## config.mk

```make
export PLATFORM = asap7
export DESIGN_NAME = if_fetch
export DESIGN_NICKNAME = d
export VERILOG_FILES = /design/src/rtl/if_fetch.sv
export SDC_FILE = /design/constraint.sdc
export NUM_CORES = 1
export LEC_CHECK = 0
export BUFFER_PORTS_ARGS = -buffer_cell BUFx4_ASAP7_75t_R
export CORE_UTILIZATION = 34
export CORNER = TC
export CTS_BUF_LIST = BUFx8_ASAP7_75t_R
export CTS_CLUSTER_SIZE = 30
export DETAILED_ROUTE_END_ITERATION = 10
export GPL_ROUTABILITY_DRIVEN = 0
export HOLD_SLACK_MARGIN = 6.0
export MAX_ROUTING_LAYER = M5
export SLEW_MARGIN = 20
export SYNTH_ARGS = -nofsm -noshare
export SYNTH_HDL_FRONTEND = slang
export SYNTH_SLANG_ARGS = --single-unit
```

## constraint.sdc

```tcl
# times in ps, capacitances in fF
create_clock -name clk -period 730 [get_ports clk]
set_clock_uncertainty 15 [all_clocks]
set_input_delay 36.5 -clock clk [delete_from_list [all_inputs] [get_ports clk]]
set_output_delay 36.5 -clock clk [all_outputs]
set_load 0.5 [all_outputs]
```

## src/rtl/if_fetch.sv

```systemverilog
// Instruction fetch stage: one outstanding imem request at a time, a registered instruction
// handed to decode over valid/ready, and execute redirects that flush and kill in-flight data.
module if_fetch #(
  parameter logic [63:0] RESET_PC = 64'h0000_0000_8000_0000,
  parameter logic [31:0] NOP_INST = 32'h0000_0013
) (
  input  logic        clk,
  input  logic        rst,
  output logic        imem_req,
  output logic [63:0] imem_addr,
  input  logic        imem_gnt,
  input  logic        imem_rvalid,
  input  logic [31:0] imem_rdata,
  input  logic        jmp_ena,
  input  logic [63:0] jmp_target,
  input  logic        id_ready,
  output logic        inst_valid,
  output logic [31:0] inst,
  output logic [63:0] inst_addr,
  output logic [63:0] fetch_cnt
);

  typedef enum logic [0:0] {StReq, StWait} state_e;

  state_e      state_q, state_d;
  logic [63:0] pc_q, pc_d;
  logic [63:0] req_pc_q, req_pc_d;
  logic        kill_q, kill_d;
  logic        inst_valid_q, inst_valid_d;
  logic [31:0] inst_q, inst_d;
  logic [63:0] inst_addr_q, inst_addr_d;
  logic [63:0] fetch_cnt_q, fetch_cnt_d;

  logic accept;
  logic fire;

  assign accept = inst_valid_q & id_ready;

  // A new request only goes out once the held instruction is gone or leaving this cycle.
  assign imem_req  = ~rst & (state_q == StReq) & (~inst_valid_q | id_ready);
  assign imem_addr = pc_q;
  assign fire      = imem_req & imem_gnt;

  assign inst_valid = inst_valid_q;
  assign inst       = inst_q;
  assign inst_addr  = inst_addr_q;
  assign fetch_cnt  = fetch_cnt_q;

  always_comb begin
    state_d      = state_q;
    pc_d         = pc_q;
    req_pc_d     = req_pc_q;
    kill_d       = kill_q;
    inst_valid_d = inst_valid_q;
    inst_d       = inst_q;
    inst_addr_d  = inst_addr_q;
    fetch_cnt_d  = fetch_cnt_q;

    if (accept) begin
      inst_valid_d = 1'b0;
      inst_d       = NOP_INST;
      fetch_cnt_d  = fetch_cnt_q + 64'd1;
    end

    case (state_q)
      StReq: begin
        if (fire) begin
          state_d  = StWait;
          req_pc_d = pc_q;
          pc_d     = pc_q + 64'd4;
          kill_d   = jmp_ena;
        end
      end
      StWait: begin
        if (imem_rvalid) begin
          state_d = StReq;
          kill_d  = 1'b0;
          if (~kill_q & ~jmp_ena) begin
            inst_valid_d = 1'b1;
            inst_d       = imem_rdata;
            inst_addr_d  = req_pc_q;
          end
        end else if (jmp_ena) begin
          kill_d = 1'b1;
        end
      end
      default: state_d = StReq;
    endcase

    // Redirect wins over the sequential PC and any freshly loaded word.
    if (jmp_ena) begin
      pc_d         = jmp_target & ~64'd3;
      inst_valid_d = 1'b0;
      inst_d       = NOP_INST;
    end
  end

  always_ff @(posedge clk) begin
    if (rst) begin
      state_q      <= StReq;
      pc_q         <= RESET_PC;
      req_pc_q     <= RESET_PC;
      kill_q       <= 1'b0;
      inst_valid_q <= 1'b0;
      inst_q       <= NOP_INST;
      inst_addr_q  <= 64'd0;
      fetch_cnt_q  <= 64'd0;
    end else begin
      state_q      <= state_d;
      pc_q         <= pc_d;
      req_pc_q     <= req_pc_d;
      kill_q       <= kill_d;
      inst_valid_q <= inst_valid_d;
      inst_q       <= inst_d;
      inst_addr_q  <= inst_addr_d;
      fetch_cnt_q  <= fetch_cnt_d;
    end
  end

endmodule

```

# Word level (Yosys, flattened, before mapping)
# Index checks and enable logic that the tools add are counted.
# Widths: inputs -> output; s select.
# word_totals
ff_bits	291
in_bits	102
wordCells	49
# op_classes
add_sub_neg	2
n_eq_ne	3
mux	18
bitwise_logic	11
reduce_logical	6
# op_table
op	n
$mux 64	3
$mux 32	4
$add 64x1->64 const B	1
$add 64x3->64 const B	1
$mux 1	9
$reduce_and 2->1	3
$and 1x1->1	5
$not 1->1	5
$ne 2x2->1 const B	2
$pmux 1 s2	2
$ne 3x3->1 const B	1
$reduce_and 3->1	1
$reduce_bool 2->1	1
$reduce_or 2->1	1
$or 1x1->1	1

# Depth between registers and ports, before layout
# depth
ltp_word	7
ltp_mapped	9
mapped_depth_nobuf	6

# Least setup slack after synthesis
# Ideal clock, no wire load.
# synth_path
path_kind	reg-to-reg
start	reg pc_q[6], in the netlist imem_addr[6]
end	reg pc_q[56], in the netlist imem_addr[56]
setup_ps	20.3
t_arrival_ps	327.0
required_time_ps	694.7
path_slack_ps	367.7
stages_incl_launch_ff	8
n_path_buf	1
period_less_slack_ps	362.3
cell_sequence	DFFHQNx1 > OR5x2 > OR4x1 > BUFx6f > OR4x1 > OR4x1 > NAND2x1 > AO32x2
# synth_between
elab_chain_len	4
# synth_lines
element	line_no	source
start, declared	26	logic [63:0] pc_q, pc_d;
start signal, assigned	110	pc_q <= pc_d;
$add 64x3->64	70	pc_d = pc_q + 64'd4;
$mux 64	67	if (fire) begin
$mux 64	65	case (state_q)
$mux 64	91	if (jmp_ena) begin
# Every way passes these cells. The select of a mux whose other input is x is not followed.
# A chain may end at the register's enable or synchronous reset.

# Worst setup path after layout
# layout_path
start	reg inst_valid_q, in the netlist inst_valid
end	reg pc_q[50], in the netlist imem_addr[50]
# layout_between
elab_chain_len	6
# layout_lines
element	line_no	source
start, declared	29	logic inst_valid_q, inst_valid_d;
start signal, assigned	113	inst_valid_q <= inst_valid_d;
$not 1->1	40	assign imem_req = ~rst & (state_q == StReq) & (~inst_valid_q | id_ready);
$or 1x1->1	40	
$and 1x1->1	40	
$and 1x1->1	42	assign fire = imem_req & imem_gnt;
$reduce_bool 2->1 (no line)	-	
$reduce_and 2->1 (no line)	-	
# Every way passes these cells.

==> impl_metrics.yaml <==
synth:
  yosys.area.top_type_share_pct: 40.5
  async_flop_share_pct: 0
  synthTopCellsByCount: "DFFHQNx1 (285), INVx1 (234), NAND2x1 (183)"
  synth_ff_type: "DFFHQNx1"
  synth_compound_area_share_pct: 17.0
  synth_comb_area_leader: "simple AND/OR/NAND/NOR gates"
  synth_xor_area_share_pct: 4.87
  yosys.area.top_type: "DFFHQNx1"
  synthDistinctLibCells: 34
  syn_area_um2: 205
  yosys.area_share.simple_pct: 28.3
  synth_cells: 1634
  synthAdderAreaFrac_pct: 0
  yosysMostFrequentCell: "DFFHQNx1"
  ys_seq_area_share_pct: 40.5
  ys_seq_elements: 285
  synthTopCellsByArea: "DFFHQNx1 (41%), NAND2x1 (7.8%), OA211x2 (7.8%)"
  yosys_warnings: 1
  avgSynthCellArea_um2: 0.125
power_and_ir_drop:
  ir_worst_vdd_mv: 1.12
  power_density_nw_per_um2: 3980
  p_leak_nw: 263
setup_path:
  critPathCaptureType: "flip-flop"
  cp_num_buf_inv: 1
  cp.required_ps: 790
  arrival_ps: 531
  start_kind: "flip-flop"
  cp_cell_sequence: "NOR2x1, OR4x1, BUFx10, OR3x1, OR2x2, AO21x1, OA211x2"
  crit_start: "inst_valid$_SDFF_PP0_"
  path_delay_family: "simple AND/OR/NAND/NOR gates"
  crit_fanout: 103
  cp_slowest_cell: "OR4x1"
  timing.rr.start: "inst_valid$_SDFF_PP0_"
  slowest_delay_ps: 89
  path_class: "flip-flop to flip-flop"
place:
  numPortBuffers: 321
  placed_area_um2: 235
  hpwl_um: 3900
global_route:
  grtUsageTotal_pct: 12.0
  gr-total-overflow: 0
  grt_pass1_vias: 15300
  grt_pass1_wl_um: 8380
  grt_max_degree: 187
drt:
  dr.pass1.iters: 4
  antenna_left: 0
  routed-wl-m3_um: 2620
  viasPerCell: 7.16
  drt_drc_violations_left: 0
  wl_per_cell_um: 2.40
  drt_iter0_drc: 358
  wl_m2_um: 2160
  num_vias: 16700
  wl_um: 5590
  m4_wirelength_um: 586
floorplan:
  core_area_um2: 596
  rows: 90
  initial_core_util_pct: 34.4
  dieArea_um2: 705
  chipHeight_um: 26.6
  die_x_um: 26.6
  ioPinCount: 328
clock_network:
  clock_sinks: 285
  cts_buffer_depth: 3
  path_clk_slew_ps: 16
  htree_levels: 2
  ctsHoldBuffers: 236
  cts-root-buf: "BUFx8"
  cts.repair.resized: 0
  numCtsBuffers: 38
  cts_setup_buffers: 0
  cts_tree: "built"
  clk_latency_ps: 83
sta:
  clock.fmax_mhz: 2120
  relSlewSlack_pct: 19.4
  hold_viol: 0
  fin_crit_ps: 471
  rsz0062_at_grt: "false"
  setup_viol: 0
  finalCritPeriodShare_pct: 64.6
  tightest_slew_ps: 258
  setup-tns-final_ps: 0
  slew_viol_final: 0
  hold-worst-slack_ps: 13.0
final_layout:
  final_net_count: 2228
  n_fill_cell: 2970
  utilization_pct: 44.1
  drive_above_1_share_pct: 43.7
  stdcell_area_um2: 263
  area_growth_pct: 28.2
  n_antenna_cell: 0
hold_path:
  hp-class: "input pin to flip-flop"
  hp-start: "jmp_target[28]"
run_status:
  status: "finished clean"
flow_run:
  max_cap_viol_count: 0
-- routing by layer --
layer | global-route usage [%] | vias up | share of wire [%]
M7 | - | - | 0
M6 | - | 0 | 0
M5 | 2.51 | 0 | 4.0
M4 | 3.34 | 230 | 10
M3 | 18.1 | 983 | 47
M2 | 21.2 | 8941 | 39
M1 | - | 6537 | -
-- sequential cells by signal (all words and copies together) (netlist names) --
register and flops:
fetch_cnt 64, imem_addr 62, inst 32, inst_addr 62, inst_valid 1, kill_q 1, req_pc_q 62, state_q 1
-- worst paths after layout --
check,end,slack (ps),cells past startpoint
worst max-delay path,imem_addr[50]$_SDFFE_PP0P_,259,7
worst min-delay path,imem_addr[28]$_SDFFE_PP0P_,13,4
worst max register to register,imem_addr[50]$_SDFFE_PP0P_,259,7
worst min register to register,inst[31]$_SDFF_PP0_,51,2
-- through the flow --
stage | std cells | setup WS (ps) | power, mW
after floorplan | 1637 | 368 | 0.593
after global placement | 2028 | 237 | 0.634
after detailed placement | 2028 | 232 | 0.635
after CTS | 2329 | 288 | 1.05
after global routing | 2331 | 257 | 1.08
final | 2331 | 259 | 1.05
-- worst register-to-register path, stage delays in order (launching register included) --
cell	delay, ps
DFFHQNx1	82
NOR2x1	29
OR4x1	89
BUFx10	60
OR3x1	106
OR2x2	27
AO21x1	20
OA211x2	37
-- placed cells by master, fill, tap and decap left out, types with 2 or more instances in the layout --
cell type  count
BUFx8         49
NOR2x1        41
TIELOx1        4
NOR3x1         7
BUFx2        236
AO32x1        17
OR4x1        108
AND2x2        60
AO22x1        15
OR3x1        122
OA21x2        27
DFFHQNx1     285
BUFx4        321
BUFx24         2
OR5x1         29
XNOR2x1        3
AND3x1        36
OA211x2      137
XNOR2x2       59
NAND2x1      183
OAI21x1       34
BUFx6f         2
AND5x1         2
OR2x2         31
AO21x1        38
BUFx10         2
BUFx3          4
AND4x1         5
OR3x2          2
AOI21x1       33
INVx1        247
-- cell type report --
type | instances | area (µm²) | area share, %
tie cells | 4 | 0.175 | 0.0666
flip-flops and latches | 285 | 83.1 | 31.6
inverters | 234 | 10.3 | 3.91
well taps | 180 | 5.25 | 2.00
clock inverters | 16 | 0.744 | 0.283
repair buffers | 567 | 51.9 | 19.7
clock buffers | 49 | 8.57 | 3.26
multi-input cells | 996 | 103 | 39.1
-- cell families after synthesis --
logic type	Yosys count
other	1
AND/OR/NAND/NOR	627
XOR/XNOR	62
AO/OA/AOI/OAI	307
flip-flops	285
buffers and inverters	352
-- power by group --
part	internal (mW)	switching, mW	total (mW)
Combinational	0.0793	0.0565	0.136
Clock	0.230	0.173	0.403
Sequential	0.488	0.0184	0.507
Total	0.798	0.248	1.05
No activity file was read; power rests on OpenSTA's default activity.
